$ cat config.mk
export PLATFORM = asap7
export DESIGN_NAME = core_debug_cmd_responder
export DESIGN_NICKNAME = d
export VERILOG_FILES = /design/src/rtl/core_debug_cmd_responder.sv
export SDC_FILE = /design/constraint.sdc
export NUM_CORES = 1
export LEC_CHECK = 0
export ABC_AREA = 1
export BUFFER_PORTS_ARGS = -buffer_cell BUFx2_ASAP7_75t_R
export CORE_ASPECT_RATIO = 0.75
export CORE_MARGIN = 3
export CORE_UTILIZATION = 50
export CORNER = BC
export DETAILED_ROUTE_END_ITERATION = 10
export GPL_ROUTABILITY_DRIVEN = 0
export GPL_TIMING_DRIVEN = 1
export PLACE_DENSITY = 0.79
export SETUP_SLACK_MARGIN = 30.0
export SLEW_MARGIN = 20
export SYNTH_ARGS = -nofsm -noshare
export SYNTH_HDL_FRONTEND = slang
export SYNTH_SLANG_ARGS = --single-unit
$ cat constraint.sdc
# times in ps, capacitances in fF
create_clock -name iCLOCK -period 271 [get_ports iCLOCK]
set_input_delay 54.2 -clock iCLOCK [delete_from_list [all_inputs] [get_ports iCLOCK]]
set_output_delay 54.2 -clock iCLOCK [all_outputs]
set_load 2 [all_outputs]
$ cat src/rtl/core_debug_cmd_responder.sv
// Core-side debug command endpoint: halts, resumes and single-steps the core and performs
// register accesses while halted, answering every accepted command with one VALID pulse.
module core_debug_cmd_responder #(
    parameter int P_TARGET_NUM = 38,
    parameter int P_TIMEOUT    = 1023
) (
    input  logic        iCLOCK,
    input  logic        inRESET,
    input  logic        iDEBUG_CMD_REQ,
    output logic        oDEBUG_CMD_BUSY,
    input  logic [3:0]  iDEBUG_CMD_COMMAND,
    input  logic [11:0] iDEBUG_CMD_TARGET,
    input  logic [31:0] iDEBUG_CMD_DATA,
    output logic        oDEBUG_CMD_VALID,
    output logic        oDEBUG_CMD_ERROR,
    output logic [31:0] oDEBUG_CMD_DATA,
    output logic        oCORE_STOP_REQ,
    input  logic        iCORE_STOPPED,
    output logic        oCORE_STEP_REQ,
    input  logic        iCORE_STEP_DONE,
    output logic        oCORE_INTGO,
    output logic        oREG_REQ,
    output logic        oREG_RW,
    output logic [5:0]  oREG_ADDR,
    output logic [31:0] oREG_WDATA,
    input  logic        iREG_ACK,
    input  logic [31:0] iREG_RDATA
);

    typedef enum logic [2:0] {IDLE, STOP_WAIT, REG_WAIT, STEP_WAIT, RESP} state_t;

    localparam logic [3:0] CMD_READ  = 4'h0;
    localparam logic [3:0] CMD_WRITE = 4'h1;
    localparam logic [3:0] CMD_GO    = 4'h8;
    localparam logic [3:0] CMD_INTGO = 4'h9;
    localparam logic [3:0] CMD_STEP  = 4'hA;
    localparam logic [3:0] CMD_STOP  = 4'hF;

    localparam int          TW         = $clog2(P_TIMEOUT + 1);
    localparam logic [TW-1:0] TIMEOUT_M1 = TW'(P_TIMEOUT - 1);
    localparam logic [11:0] TARGET_NUM = 12'(P_TARGET_NUM);

    state_t        state_q, state_d;
    logic          halted_q, halted_d;
    logic          stop_req_q, stop_req_d;
    logic          step_req_q, step_req_d;
    logic          intgo_q, intgo_d;
    logic          reg_req_q, reg_req_d;
    logic          reg_rw_q, reg_rw_d;
    logic [5:0]    reg_addr_q, reg_addr_d;
    logic [31:0]   reg_wdata_q, reg_wdata_d;
    logic          valid_q, valid_d;
    logic          error_q, error_d;
    logic [31:0]   data_q, data_d;
    logic          busy_q, busy_d;
    logic [TW-1:0] timer_q, timer_d;

    logic cmd_known;
    logic target_ok;
    logic timed_out;

    assign cmd_known = (iDEBUG_CMD_COMMAND == CMD_READ) || (iDEBUG_CMD_COMMAND == CMD_WRITE) ||
                       (iDEBUG_CMD_COMMAND == CMD_GO)   || (iDEBUG_CMD_COMMAND == CMD_INTGO) ||
                       (iDEBUG_CMD_COMMAND == CMD_STEP) || (iDEBUG_CMD_COMMAND == CMD_STOP);
    // TARGET_NUM < 64, so this also rejects any nonzero TARGET[11:6]
    assign target_ok = iDEBUG_CMD_TARGET < TARGET_NUM;
    assign timed_out = timer_q == TIMEOUT_M1;

    always_comb begin
        state_d     = state_q;
        halted_d    = halted_q;
        stop_req_d  = stop_req_q;
        step_req_d  = 1'b0;
        intgo_d     = 1'b0;
        reg_req_d   = reg_req_q;
        reg_rw_d    = reg_rw_q;
        reg_addr_d  = reg_addr_q;
        reg_wdata_d = reg_wdata_q;
        valid_d     = 1'b0;
        error_d     = 1'b0;
        data_d      = 32'h0;
        timer_d     = timer_q;

        case (state_q)
            IDLE: begin
                if (iDEBUG_CMD_REQ) begin
                    timer_d = '0;
                    state_d = RESP;
                    valid_d = 1'b1;
                    if (!cmd_known || !target_ok) begin
                        error_d = 1'b1;
                    end else begin
                        case (iDEBUG_CMD_COMMAND)
                            CMD_GO, CMD_INTGO: begin
                                stop_req_d = 1'b0;
                                halted_d   = 1'b0;
                                intgo_d    = iDEBUG_CMD_COMMAND == CMD_INTGO;
                            end
                            CMD_STOP: begin
                                if (!halted_q) begin
                                    stop_req_d = 1'b1;
                                    valid_d    = 1'b0;
                                    state_d    = STOP_WAIT;
                                end
                            end
                            CMD_READ, CMD_WRITE: begin
                                if (!halted_q) begin
                                    error_d = 1'b1;
                                end else begin
                                    valid_d     = 1'b0;
                                    state_d     = REG_WAIT;
                                    reg_req_d   = 1'b1;
                                    reg_rw_d    = iDEBUG_CMD_COMMAND == CMD_WRITE;
                                    reg_addr_d  = iDEBUG_CMD_TARGET[5:0];
                                    reg_wdata_d = (iDEBUG_CMD_COMMAND == CMD_WRITE) ? iDEBUG_CMD_DATA : 32'h0;
                                end
                            end
                            default: begin
                                if (!halted_q) begin
                                    error_d = 1'b1;
                                end else begin
                                    valid_d    = 1'b0;
                                    state_d    = STEP_WAIT;
                                    step_req_d = 1'b1;
                                end
                            end
                        endcase
                    end
                end
            end
            // Acknowledge takes priority over a timeout on the same edge
            STOP_WAIT: begin
                if (iCORE_STOPPED) begin
                    halted_d = 1'b1;
                    valid_d  = 1'b1;
                    state_d  = RESP;
                end else if (timed_out) begin
                    stop_req_d = 1'b0;
                    valid_d    = 1'b1;
                    error_d    = 1'b1;
                    state_d    = RESP;
                end else begin
                    timer_d = timer_q + TW'(1);
                end
            end
            REG_WAIT: begin
                if (iREG_ACK) begin
                    reg_req_d = 1'b0;
                    valid_d   = 1'b1;
                    data_d    = reg_rw_q ? 32'h0 : iREG_RDATA;
                    state_d   = RESP;
                end else if (timed_out) begin
                    reg_req_d = 1'b0;
                    valid_d   = 1'b1;
                    error_d   = 1'b1;
                    state_d   = RESP;
                end else begin
                    timer_d = timer_q + TW'(1);
                end
            end
            STEP_WAIT: begin
                if (iCORE_STEP_DONE) begin
                    valid_d = 1'b1;
                    state_d = RESP;
                end else if (timed_out) begin
                    valid_d = 1'b1;
                    error_d = 1'b1;
                    state_d = RESP;
                end else begin
                    timer_d = timer_q + TW'(1);
                end
            end
            RESP: begin
                state_d = IDLE;
            end
            default: begin
                state_d = IDLE;
            end
        endcase

        busy_d = state_d != IDLE;
    end

    always_ff @(posedge iCLOCK) begin
        if (!inRESET) begin
            state_q     <= IDLE;
            halted_q    <= 1'b0;
            stop_req_q  <= 1'b0;
            step_req_q  <= 1'b0;
            intgo_q     <= 1'b0;
            reg_req_q   <= 1'b0;
            reg_rw_q    <= 1'b0;
            reg_addr_q  <= 6'h0;
            reg_wdata_q <= 32'h0;
            valid_q     <= 1'b0;
            error_q     <= 1'b0;
            data_q      <= 32'h0;
            busy_q      <= 1'b0;
            timer_q     <= '0;
        end else begin
            state_q     <= state_d;
            halted_q    <= halted_d;
            stop_req_q  <= stop_req_d;
            step_req_q  <= step_req_d;
            intgo_q     <= intgo_d;
            reg_req_q   <= reg_req_d;
            reg_rw_q    <= reg_rw_d;
            reg_addr_q  <= reg_addr_d;
            reg_wdata_q <= reg_wdata_d;
            valid_q     <= valid_d;
            error_q     <= error_d;
            data_q      <= data_d;
            busy_q      <= busy_d;
            timer_q     <= timer_d;
        end
    end

    assign oDEBUG_CMD_BUSY  = busy_q;
    assign oDEBUG_CMD_VALID = valid_q;
    assign oDEBUG_CMD_ERROR = error_q;
    assign oDEBUG_CMD_DATA  = data_q;
    assign oCORE_STOP_REQ   = stop_req_q;
    assign oCORE_STEP_REQ   = step_req_q;
    assign oCORE_INTGO      = intgo_q;
    assign oREG_REQ         = reg_req_q;
    assign oREG_RW          = reg_rw_q;
    assign oREG_ADDR        = reg_addr_q;
    assign oREG_WDATA       = reg_wdata_q;

endmodule

# After elaboration in Yosys (flattened, before gate mapping)
# Cells that the tools add are included.
# W data, S select, Z words.
# totals
ram_bits,0
ff_bits,92
latchBits,0
out_inout_bits,78
mem_bits_ro,0
inputBits,86
n_memories,0
# op_classes
magnitude_cmp,1
n_bitwise,7
n_mux,53
shift,0
mul,0
div,0
reduce_logical,25
addsub,1
n_eq_ne,22
# op_table
op,count
$mux W10,5
$pmux W10 S4,1
$mux W32,1
$mux W1,28
$mux W3,9
$eq A4 B4 Y1 const B,4
$ne A2 B2 Y1 const B,8
$reduce_and A5 Y1,3
$lt A12 B6 Y1 const B,1
$pmux W3 S4,1
$add A10 B1 Y10 const B,1
$eq A10 B10 Y1 const B,1
$pmux W1 S2,5
$pmux W3 S3,1
$reduce_or A9 Y1,1
$pmux W1 S4,2
$not A1 Y1,7
$reduce_and A7 Y1,1
$eq A3 B2 Y1 const B,2
$logic_or A1 B1 Y1,6
$ne A3 B3 Y1 const B,2
$reduce_and A6 Y1,1
$reduce_or A5 Y1,1
$eq A4 B1 Y1 const B,1
other kinds (12),16

# Longest topological paths before layout
# Gate-level depths: netlist of the first run.
# logic_depth
depth_word,12
ltp_mapped,11

# Worst setup path before layout of the first run
# No wires, ideal clock.
# synth_timing
path_kind,input to register
startpoint,input iDEBUG_CMD_TARGET[7]
endpoint,register reg_wdata_q[15] (netlist: oREG_WDATA[15])
arrival_ps,201.6
setup_slack_ps,57.8
required_time_ps,259.4
n_path_buf,1
cell_stages,10
cell_sequence,NOR2x1 > NAND2x1 > NOR2x1 > NAND2x1 > NOR3x2 > NAND2x2 > NOR2x2 > BUFx3 > NAND2x1 > AOI21x1
# synth_via
elab_chain_len,5
# synth_rtl
element,line,rtl
start: declaration,12,"input logic [11:0] iDEBUG_CMD_TARGET,"
$lt A12 B6 Y1,66,assign target_ok = iDEBUG_CMD_TARGET < TARGET_NUM;
$logic_not A1 Y1,90,if (!cmd_known || !target_ok) begin
$logic_or A1 B1 Y1,90,
$not A1 Y1 (no source line),-,
$reduce_and A5 Y1 (no source line),-,
end signal: assignment,209,reg_wdata_q <= reg_wdata_d;
end: declaration,51,"logic [31:0] reg_wdata_q, reg_wdata_d;"
# Every way passes these cells.
# A chain may end at the register's enable or synchronous reset.

# Final worst setup path of the first run
# layout_timing
startpoint,register state_q[2]
endpoint,register reg_wdata_q[14] (netlist: oREG_WDATA[14])
# layout_via
elab_chain_len,2
# layout_rtl
element,line,rtl
start: declaration,43,"state_t state_q, state_d;"
start signal: assignment,201,state_q <= state_d;
$logic_not A3 Y1,84,case (state_q)
$reduce_and A5 Y1 (no source line),-,
# Every way passes these cells.

==> summary.txt, run 1 <==
Critical path
  • CP cell instances: AND3x2 -> INVx1 -> NOR2x1 -> NAND2x2 -> NOR2x2 -> BUFx6f -> NAND2x1 -> AOI21x1
  • WS Path Type: register to register
  • CP top delay family: simple AND/OR/NAND/NOR gates
  • Buf+Inv Stages, Crit Path: 2
  • Crit path max fanout: 33
  • Critical path required time: 307 ps
  • Slowest CP cell: DFFHQNx1
  • CP arrival: 261 ps
  • Max incr delay on CP: 57 ps
  • CP endpoint kind: register
  • Startpoint Class: register

CTS
  • CTS Sinks: 92
  • CTS Root Cell: BUFx4
  • Total CTS buffers: 9
  • Post-CTS Hold Buffers: 0
  • CTS H-tree depth: 3
  • CTS clk-pin slew, worst paths: 22 ps
  • CTS tree: done
  • Clk buf depth: 2
  • Skew-Pair Late Insertion Delay: 48 ps

Yosys
  • Area contributors post-synth: DFFHQNx1 (43%), NAND2x1 (13%), AOI21x1 (12%), INVx1 (7.9%), AND2x2 (5.6%)
  • Synth top area share: 43.1%
  • Syn. warnings: 1
  • Cell variety after synth: 28
  • Syn Area/Cell: 0.121 sq um
  • Most common cell in the netlist: INVx1
  • Post-synth ARST share: 0%
  • Synth area leader: DFFHQNx1
  • Syn Inst Count: 514
  • Net count after synthesis: 600
  • Commonest cells post-synth: INVx1 (112), DFFHQNx1 (92), NAND2x1 (90)
  • Synth Cell Area: 62.3 sq um
  • Adder-Cell Fraction of Synth Area: 0%
  • Largest family of logic cells by synthesized area: simple AND/OR/NAND/NOR gates
  • #FFs+latches synth: 92
  • Compound-Gate Fraction of Synth Area: 17.1%
  • Ys flop type: DFFHQNx1
  • Seq/Total Area, Yosys: 43.1%
  • Post-synthesis simple-gate area fraction: 28.7%
  • XOR/XNOR Fraction of Synth Area: 0.772%

Placed design
  • Placed Area: 75.6 sq um
  • Port Buffers: 163
  • Dpl hpwl: 1340 microns
  • Pre-CTS setup slack: 31.0 ps

Finish
  • Total Nets Final: 764
  • Ant diodes: 0
  • Cell area after layout: 77.4 sq um
  • P&R area growth vs syn: 24.3%
  • Share of cells above drive strength 1: 36.6%

STA
  • Max-slew violation count: 0
  • Final Skew: 3.25 ps
  • Setup ws final: 45.9 ps
  • Slew Limit Headroom: 78.1%
  • Final worst path period need: 225 ps
  • FMAX: 4440 MHz
  • Hold Slack: 14.3 ps
  • Slew @ Worst Pin: 70.2 ps
  • Tcrit/Tclk final: 83.0%
  • RSZ-0062 raised after global routing: no
  • Setup-failing EPs final: 0
  • Final setup TNS: 0 ps
  • Final hold vios: 0

GRT
  • Pin count of the biggest net entering global routing: 34
  • Vias in the first global route: 4260
  • Grt ovf: 0
  • GRT Resource Usage Total: 6.37%
  • First-pass GRT wire length: 2350 microns

Routing
  • Post-route DRC: 0
  • Routed via count: 4449
  • DR vias/cell: 5.92
  • Drt wl/cell: 2.10 microns
  • DRT iter0 DRCs: 112
  • Drt pass-1 iters: 4
  • Final WL: 1580 microns
  • Number of routed nets with antenna violations: 0

Die
  • Total core area: 118 sq um
  • Die X: 18.9 microns
  • Initial Util: 52.8%
  • I/O pin count: 164
  • Cell Rows: 34
  • Die ar.: 296 sq um
  • Chip Height: 15.7 microns

Worst hold path
  • Worst min-delay path class: primary input to register

Pwr
  • Pleak: 49.3 nW
  • Final Power: 0.878 mW
  • PD cells: 11300 mW/mm^2
  • VDD IR max: 0.00363 V

Run status
  • Status: finished clean

Run
  • Max_cap viols: 0
==> worst register-to-register path: stages, from the launching register on <==
cell	delay [ps]
DFFHQNx1	57
AND3x2	39
INVx1	16
NOR2x1	18
NAND2x2	12
NOR2x2	9
BUFx6f	23
NAND2x1	28
AOI21x1	11
==> cell usage in the layout, fill, tap and decap left out, types with 3 or more instances in the layout <==
master,count
DFFHQNx1,92
NAND2x1,90
AOI21x1,62
NAND3x1,6
OAI21x1,7
OA21x2,9
AND2x2,40
NOR2x2,3
BUFx2,164
NOR2x1,31
INVx1,110
BUFx4,9
AND3x1,11
AO21x1,13
BUFx3,7
==> stage by stage <==
step	instances	utilization (%)
3_3_place_gp	735	64.1
2_1_floorplan	514	-
5_1_grt	751	65.6
6_report	751	65.6
4_1_cts	751	65.6
3_5_place_dp	735	64.1
==> cell type report <==
| cell class | instances | area, sq um |
|---|---|---|
| fill | 644 | 40.6 |
| multi-input combinational | 291 | 29.1 |
| sequential | 92 | 26.8 |
| timing repair buffer | 172 | 12.8 |
| inverter | 112 | 4.93 |
| tap | 68 | 1.98 |
| clock buffer | 10 | 0.991 |
| clock inverter | 6 | 0.787 |
==> repair_timing <==
action | 4_1_cts | 5_1_grt
setup endpoints to repair | 3 | 2
hold endpoints to repair | 0 | 0
resized for setup | 1 | 1
setup buffers | 0 | 0
==> power by group <==
| group | switching, mW | total, mW | internal, mW |
|---|---|---|---|
| Combinational | 0.0409 | 0.0738 | 0.0329 |
| Clock | 0.192 | 0.294 | 0.102 |
| Sequential | 0.00112 | 0.510 | 0.509 |
| Total | 0.234 | 0.878 | 0.644 |
==> path summary, 6_finish.rpt <==
kind                 start                  to  slack (ps)  depth (start not counted)
max             state_q[2]      oREG_WDATA[14]          46                          8
max reg2reg     state_q[2]      oREG_WDATA[14]          46                          8
min reg2reg       oREG_REQ            oREG_REQ          37                          1
min          iREG_RDATA[7]  oDEBUG_CMD_DATA[7]          14                          2
==> metal layers <==
metal  GRT usage (%)  vias up  routed length, microns
M1                 -     1870                       -
M7                 0        -                       0
M6                 0        0                       0
M5              2.84        0                     108
M3              9.35      292                     540
M4              7.91       74                     368
M2              12.0     2213                     561
==> registers in the layout, summed over array words and instances (netlist names) <==
| name | cells |
|---|---|
| oCORE_STOP_REQ | 1 |
| oREG_ADDR | 6 |
| oREG_WDATA | 32 |
| timer_q | 10 |
| halted_q | 1 |
| oREG_RW | 1 |
| oDEBUG_CMD_BUSY | 1 |
| oCORE_STEP_REQ | 1 |
| oREG_REQ | 1 |
| oDEBUG_CMD_VALID | 1 |
| oDEBUG_CMD_ERROR | 1 |
| oDEBUG_CMD_DATA | 32 |
| oCORE_INTGO | 1 |
| state_q | 3 |
==> cells by family (layout without fill, tap and decap cells) <==
family	after synthesis	in the layout
DFF	92	92
and+or+nand+nor	193	193
buffers and inverters	131	300
AOI/OAI and AO/OA	95	95
xor gates and xnor gates	3	3
Power figures use the tool's default switching activity.
==> run 2: changes to the inputs <==
--- a/config.mk
+++ b/config.mk
@@ -5,7 +5,7 @@
 export SDC_FILE = /design/constraint.sdc
 export NUM_CORES = 1
 export LEC_CHECK = 0
-export ABC_AREA = 1
+export ABC_AREA = 0
 export BUFFER_PORTS_ARGS = -buffer_cell BUFx2_ASAP7_75t_R
 export CORE_ASPECT_RATIO = 0.75
 export CORE_MARGIN = 3
@@ -14,7 +14,7 @@
 export DETAILED_ROUTE_END_ITERATION = 10
 export GPL_ROUTABILITY_DRIVEN = 0
 export GPL_TIMING_DRIVEN = 1
-export PLACE_DENSITY = 0.79
+export PLACE_DENSITY = 0.8
 export SETUP_SLACK_MARGIN = 30.0
 export SLEW_MARGIN = 20
 export SYNTH_ARGS = -nofsm -noshare
==> constraint.sdc (replaced) <==
# times in ps, capacitances in fF
create_clock -name iCLOCK -period 230 [get_ports iCLOCK]
set_input_delay 46 -clock iCLOCK [delete_from_list [all_inputs] [get_ports iCLOCK]]
set_output_delay 46 -clock iCLOCK [all_outputs]
set_load 2 [all_outputs]
==> run 2 against run 1 <==
Routed wire length is essentially flat. Sequential power rose by 18%. Non-clock buffer count grew 16. Global-route usage rose by 0.12 points. Sequential share of layout area rose by 0.90 points. Register-to-register slack worse by 25 ps. Area after synthesis fell by 6.9%. Die area shrank 4.5%. Via count about the same. Power increased by 23%. Clock power is 36% higher. Setup slack worse by 25 ps. Critical path type unchanged. Critical endpoint is now timer_q[3]. Highest routed layer unchanged.
==> summary.txt, run 2 <==
Run status
  • Status: finished clean (unchanged)

Die
  • Cell Rows: 33 (was 34)
  • Initial Util: 52.6% (was 52.8%)
  • Total core area: 110 sq um (was 118 sq um)
  • Die ar.: 283 sq um (was 296 sq um)
  • Die X: 18.4 microns (was 18.9 microns)
  • Chip Height: 15.3 microns (was 15.7 microns)
  • I/O pin count: 164 (unchanged)

Routing
  • Routed via count: 4451 (was 4449)
  • DRT iter0 DRCs: 71 (was 112)
  • Wl on M2: 582 microns (was 561 microns)
  • M4 routed WL: 266 microns (was 368 microns)
  • M3 WL: 571 microns (was 540 microns)
  • Final WL: 1580 microns (about the same)
  • Number of routed nets with antenna violations: 0 (unchanged)
  • Drt wl/cell: 2.21 microns (was 2.10 microns)
  • DR vias/cell: 6.24 (was 5.92)
  • Post-route DRC: 0 (unchanged)
  • Drt pass-1 iters: 4 (unchanged)

Yosys
  • Syn Inst Count: 466 (was 514)
  • Synth Cell Area: 58.0 sq um (was 62.3 sq um)
  • Synth area leader: DFFHQNx1 (unchanged)
  • Net count after synthesis: 552 (was 600)
  • #FFs+latches synth: 92 (unchanged)
  • Area contributors post-synth: DFFHQNx1 (46%), AND2x2 (12%), INVx1 (7.2%), AND3x1 (7.1%), OA21x2 (7.0%) (was DFFHQNx1 (43%), NAND2x1 (13%), AOI21x1 (12%), INVx1 (7.9%), AND2x2 (5.6%))
  • Commonest cells post-synth: INVx1 (95), DFFHQNx1 (92), AND2x2 (78) (was INVx1 (112), DFFHQNx1 (92), NAND2x1 (90))
  • Most common cell in the netlist: INVx1 (unchanged)
  • Post-synth ARST share: 0% (unchanged)
  • Seq/Total Area, Yosys: 46.3% (was 43.1%)
  • Syn Area/Cell: 0.124 sq um (was 0.121 sq um)
  • Syn. warnings: 1 (unchanged)
  • Ys flop type: DFFHQNx1 (unchanged)
  • Synth top area share: 46.3% (was 43.1%)
  • Cell variety after synth: 32 (was 28)

CTS
  • Clk buf depth: 2 (unchanged)
  • Post-CTS Hold Buffers: 0 (unchanged)
  • CTS clk-pin slew, worst paths: 24 ps (was 22 ps)
  • Total CTS buffers: 9 (unchanged)
  • CTS tree: done (unchanged)
  • CTS H-tree depth: 3 (unchanged)
  • CTS Root Cell: BUFx4 (unchanged)
  • Skew-Pair Late Insertion Delay: 50 ps (was 48 ps)
  • CTS Sinks: 92 (unchanged)

STA
  • Final Skew: 4.26 ps (was 3.25 ps)
  • Tcrit/Tclk final: 90.9% (was 83.0%)
  • Max-slew violation count: 0 (unchanged)
  • Slew Limit Headroom: 75.8% (was 78.1%)
  • Final hold vios: 0 (unchanged)
  • RSZ-0062 raised after global routing: yes (was no)
  • FMAX: 4780 MHz (was 4440 MHz)
  • Slew @ Worst Pin: 77.4 ps (was 70.2 ps)
  • Setup-failing EPs final: 0 (unchanged)
  • Final setup TNS: 0 ps (unchanged)
  • Setup ws final: 20.9 ps (was 45.9 ps)
  • Final worst path period need: 209 ps (was 225 ps)

Pwr
  • Comb power frac: 7.3% (was 8.4%)
  • Pleak: 52.1 nW (was 49.3 nW)
  • P_int: 0.792 mW (was 0.644 mW)
  • Clock Power Share: 37.0% (was 33.5%)
  • Sw Ratio: 26.5% (was 26.6%)
  • Seq pwr share: 55.7% (was 58.1%)
  • PD cells: 14300 mW/mm^2 (was 11300 mW/mm^2)
  • NetSw: 0.285 mW (was 0.234 mW)
  • VDD IR max: 0.00639 V (was 0.00363 V)

Critical path
  • CP endpoint kind: register (unchanged)
  • Crit path max fanout: 5 (was 33)
  • CP arrival: 251 ps (was 261 ps)
  • Critical path required time: 272 ps (was 307 ps)
  • WS Path Type: register to register (unchanged)
  • Reg2reg setup slack: 21 ps (was 46 ps)
  • Startpoint Class: register (unchanged)

GRT
  • Pin count of the biggest net entering global routing: 40 (was 34)
  • M4 Resource Use GR: 5.36% (was 7.91%)
  • Grt ovf: 0 (unchanged)
  • Gr busiest metal: M2 (unchanged)
  • GRT Resource Usage Total: 6.49% (was 6.37%)
  • GR Util M3: 10.0% (was 9.35%)
  • GRT M2 Usage: 13.3% (was 12.0%)
  • First-pass GRT wire length: 2270 microns (was 2350 microns)
  • Vias in the first global route: 4141 (was 4260)

Placed design
  • Dpl hpwl: 1300 microns (was 1340 microns)
  • Placed Area: 72.0 sq um (was 75.6 sq um)
  • Number of instances in the placed design: 691 (was 735)
  • Port Buffers: 163 (unchanged)
  • Pre-CTS setup slack: 9.19 ps (was 31.0 ps)

Finish
  • Ant diodes: 0 (unchanged)
  • P&R area growth vs syn: 30.2% (was 24.3%)
  • Total Nets Final: 728 (was 764)
  • Commonest cells after routing, fill and taps aside: BUFx2 (163), INVx1 (95), DFFHQNx1 (91) (was BUFx2 (164), INVx1 (110), DFFHQNx1 (92))
  • Share of cells above drive strength 1: 55.3% (was 36.6%)
  • Cell area after layout: 75.5 sq um (was 77.4 sq um)
  • Finished Layout Cells: 713 (was 751)
  • Commonest non-fill, non-tap cell in the layout: BUFx2 (unchanged)

Worst hold path
  • Worst min-delay path class: primary input to register (unchanged)

Run
  • Max_cap viols: 0 (unchanged)
==> run 2: cell count changes after synthesis, moves of 10 or more <==
cell,delta
AND3x1,+36
NOR2x1,-22
NAND2x1,-83
OA211x2,+10
AOI21x1,-58
OA21x2,+31
INVx1,-17
AND2x2,+38
==> run 2: final timing paths <==
path / from / depth (start not counted) / end
worst min-delay path: iREG_RDATA[3] / 2 / oDEBUG_CMD_DATA[3]
worst max-delay path: timer_q[1] / 6 / timer_q[3]
worst min register to register: oREG_REQ / 1 / oREG_REQ
worst max register to register: timer_q[1] / 6 / timer_q[3]
==> run 2: critical path: stages (launching register included) <==
cell and delay [ps]:
DFFHQNx1 42, OR5x1 35, OR4x1 36, OA221x2 36, AND4x2 18, XNOR2x2 20, AND2x2 14
==> run 2: per-layer routing <==
| layer | share of wire, % | up-vias |
|---|---|---|
| M6 | 0 | 0 |
| M5 | 10 | 0 |
| M3 | 36 | 312 |
| M2 | 37 | 2234 |
| M1 | - | 1820 |
| M4 | 17 | 85 |
| M7 | 0 | - |
==> run 2: power by group through the flow <==
stage | clock (mW) | sequential, mW | combinational [mW]
after floorplan | 0 | 0.625 | 0.0369
after global placement | 0 | 0.625 | 0.0754
after detailed placement | 0 | 0.625 | 0.0762
after CTS | 0.400 | 0.600 | 0.0781
after global routing | 0.418 | 0.600 | 0.0815
final | 0.399 | 0.600 | 0.0782
==> run 2: layout make-up <==
class                           count  area (sq um)
Clock buffer                       10          1.15
Clock inverter                      6          1.53
Fill cell                         593          34.7
Inverter                           95          4.16
Multi-Input combinational cell    256          25.6
Sequential cell                    92          26.8
Tap cell                           66          1.92
Timing Repair Buffer              188          14.3
==> run 2: per-stage QoR <==
stage,hold slack (ps),utilization (%),total power [mW]
after floorplan,39.1,-,0.662
after global placement,40.7,65.3,0.701
after detailed placement,40.8,65.3,0.701
after CTS,5.06,68.2,1.08
after global routing,3.17,68.5,1.10
final,5.96,68.5,1.08
==> run 2: repair_timing <==
item	4_1_cts	5_1_grt
setup buffers	3	1
resized for setup	1	3
setup endpoints to repair	39	45
cloned	1	1
pin swaps	6	3
hold endpoints to repair	0	0
==> run 2: kinds of logic (layout without fill, tap and decap cells) <==
family,count (synthesis),after routing,share of synthesized area [%]
buf+inv,119,299,10.3
compound gates,73,74,14.1
flops,92,92,46.3
xor+xnor,6,6,1.66
simple gates,176,176,27.7
==> run 3: changes to the inputs <==
==> constraint.sdc (replaced) <==
# times in ps, capacitances in fF
create_clock -name iCLOCK -period 230 [get_ports iCLOCK]
set_input_delay 46 -clock iCLOCK [delete_from_list [all_inputs] [get_ports iCLOCK]]
set_output_delay 46 -clock iCLOCK [all_outputs]
set_load 10 [all_outputs]
==> run 3 against run 2 <==
Core utilization is 0.19 points lower. Clock skew decreased by 0.69 ps. Via count grew 0.72%. Hold slack better by 1.3 ps. Non-clock buffer count increased by 1. Register-to-register slack barely moved. Power fell by 0.51%. Sequential cell count is the same. Setup slack better by 1.3 ps. Sequential power about the same. Design area shrank 0.27%. Clock-buffer cell count increased by 2.
==> summary.txt, run 3 (same netlist as run 2, synthesis figures left out) <==
CTS
  • CTS clk-pin slew, worst paths: 22 ps (was 24 ps)
  • Clk buf depth: 2 (unchanged)
  • Total CTS buffers: 9 (unchanged)
  • CTS tree: done (unchanged)
  • Skew-Pair Late Insertion Delay: 49 ps (was 50 ps)
  • Post-CTS Hold Buffers: 0 (unchanged)
  • CTS Root Cell: BUFx4 (unchanged)
  • CTS Sinks: 92 (unchanged)
  • CTS H-tree depth: 3 (unchanged)

Placed design
  • Dpl hpwl: 1310 microns (was 1300 microns)
  • Port Buffers: 163 (unchanged)
  • Placed Area: 72.0 sq um (unchanged)

Routing
  • Final WL: 1610 microns (was 1580 microns)
  • DRT iter0 DRCs: 109 (was 71)
  • Number of routed nets with antenna violations: 0 (unchanged)
  • DR vias/cell: 6.28 (was 6.24)
  • Drt pass-1 iters: 3 (was 4)
  • Routed via count: 4483 (was 4451)
  • Drt wl/cell: 2.25 microns (was 2.21 microns)
  • Post-route DRC: 0 (unchanged)

Critical path
  • Critical path required time: 279 ps (was 272 ps)
  • Critical R2R Launch: timer_q[2] (was timer_q[1])
  • Worst r2r dst: state_q[1] (was timer_q[3])
  • Cell count of the worst reg-to-reg path: 6 (unchanged)
  • CP endpoint: state_q[1] (was timer_q[3])
  • Reg2reg setup slack: 22 ps (was 21 ps)
  • Crit path max fanout: 5 (unchanged)
  • CP endpoint kind: register (unchanged)
  • WS Path Type: register to register (unchanged)
  • CP startpoint: timer_q[2] (was timer_q[1])
  • Startpoint Class: register (unchanged)
  • CP arrival: 257 ps (was 251 ps)

Pwr
  • VDD IR max: 0.00472 V (was 0.00639 V)
  • Pleak: 52.4 nW (was 52.1 nW)
  • PD cells: 14200 mW/mm^2 (was 14300 mW/mm^2)

Die
  • Total core area: 110 sq um (unchanged)
  • Chip Height: 15.3 microns (unchanged)
  • Initial Util: 52.6% (unchanged)
  • I/O pin count: 164 (unchanged)
  • Cell Rows: 33 (unchanged)
  • Die X: 18.4 microns (unchanged)
  • Die ar.: 283 sq um (unchanged)

STA
  • RSZ-0062 raised after global routing: yes (unchanged)
  • Final Skew: 3.57 ps (was 4.26 ps)
  • Final setup TNS: 0 ps (unchanged)
  • Setup-failing EPs final: 0 (unchanged)
  • Final worst path period need: 208 ps (was 209 ps)
  • Slew Limit Headroom: 80.3% (was 75.8%)
  • Max-slew violation count: 0 (unchanged)
  • Slew @ Worst Pin: 63.2 ps (was 77.4 ps)
  • Tcrit/Tclk final: 90.4% (was 90.9%)
  • FMAX: 4810 MHz (was 4780 MHz)
  • Final hold vios: 0 (unchanged)

Run status
  • Status: finished clean (unchanged)

GRT
  • GRT Resource Usage Total: 6.67% (was 6.49%)
  • Grt ovf: 0 (unchanged)
  • Vias in the first global route: 4122 (was 4141)
  • First-pass GRT wire length: 2330 microns (was 2270 microns)
  • Pin count of the biggest net entering global routing: 41 (was 40)

Worst hold path
  • Worst min-delay path class: primary input to register (unchanged)

Finish
  • Commonest non-fill, non-tap cell in the layout: BUFx2 (unchanged)
  • Ant diodes: 0 (unchanged)
  • Cell area after layout: 75.3 sq um (was 75.5 sq um)
  • Share of cells above drive strength 1: 55.6% (was 55.3%)
  • Total Nets Final: 729 (was 728)
  • Commonest cells after routing, fill and taps aside: BUFx2 (163), INVx1 (95), DFFHQNx1 (91) (unchanged)
  • P&R area growth vs syn: 29.9% (was 30.2%)

Run
  • Max_cap viols: 0 (unchanged)
-- run 3: changes by cell type in the layout (fill, tap and decap cells not counted) --
cell	change
BUFx4f	+3
BUFx6f	-1
AND2x2	-1
AND5x2	+1
AND5x1	-1
INVx6	+1
BUFx10	+1
CKINVDCx8	-1
AND2x4	+1
CKINVDCx5p33	-2
-- run 3: worst min path at each step --
stage	from	end	cells after the start
floorplan	oREG_REQ	oREG_REQ	1
global placement	oREG_REQ	oREG_REQ	1
detailed placement	oREG_REQ	oREG_REQ	1
CTS	iREG_RDATA[0]	oDEBUG_CMD_DATA[0]	2
global route	iREG_RDATA[20]	oDEBUG_CMD_DATA[20]	2
finish	iREG_RDATA[26]	oDEBUG_CMD_DATA[26]	2
-- run 3: power by group --
part | switching, mW | internal, mW | total (mW) | leakage, nW
logic | 0.0417 | 0.0418 | 0.0836 | 35.7
registers | 0.000702 | 0.600 | 0.600 | 15.2
clock network | 0.226 | 0.162 | 0.388 | 1.48
total | 0.269 | 0.803 | 1.07 | 52.4
-- run 3: area by class of cell --
class | instances | area [sq um]
well taps | 66 | 1.92
fillers | 574 | 34.9
inverters | 95 | 4.16
clock inverters | 4 | 0.685
multi-input cells | 256 | 25.8
repair buffers | 189 | 14.5
clock buffers | 12 | 1.39
flip-flops and latches | 92 | 26.8
-- run 3: routing by layer --
| layer | global-route usage [%] | vias up | wire (microns) |
|---|---|---|---|
| M7 | 0 | - | 0 |
| M6 | 0 | 0 | 0 |
| M5 | 3.82 | 2 | 173 |
| M4 | 5.55 | 105 | 277 |
| M3 | 10.6 | 323 | 594 |
| M2 | 13.3 | 2231 | 561 |
| M1 | - | 1822 | - |
-- run 3: worst max-delay path: stages, from the launching register on --
cell	delay (ps)
DFFHQNx1	41
OR5x1	37
OR4x1	36
OA221x2	36
AND2x4	19
AO32x1	21
OA21x2	17
-- run 3: stage by stage --
step                instances  worst slack [ps]  util [%]  total power, mW  hold slack (ps)
finish                    714              22.2      68.3             1.07             7.24
detailed placement        691              8.30      65.3            0.706             41.1
global placement          691              9.41      65.3            0.706             42.2
floorplan                 466              12.0         -            0.666             39.1
CTS                       712              23.5      67.8             1.07             6.44
global route              714              18.4      68.3             1.10             3.70
-- run 3: what timing repair did --
action,CTS,global route
pin swaps,6,2
gates cloned,1,2
setup buffers,4,0
gates resized for setup,2,6
setup endpoints to repair,42,45
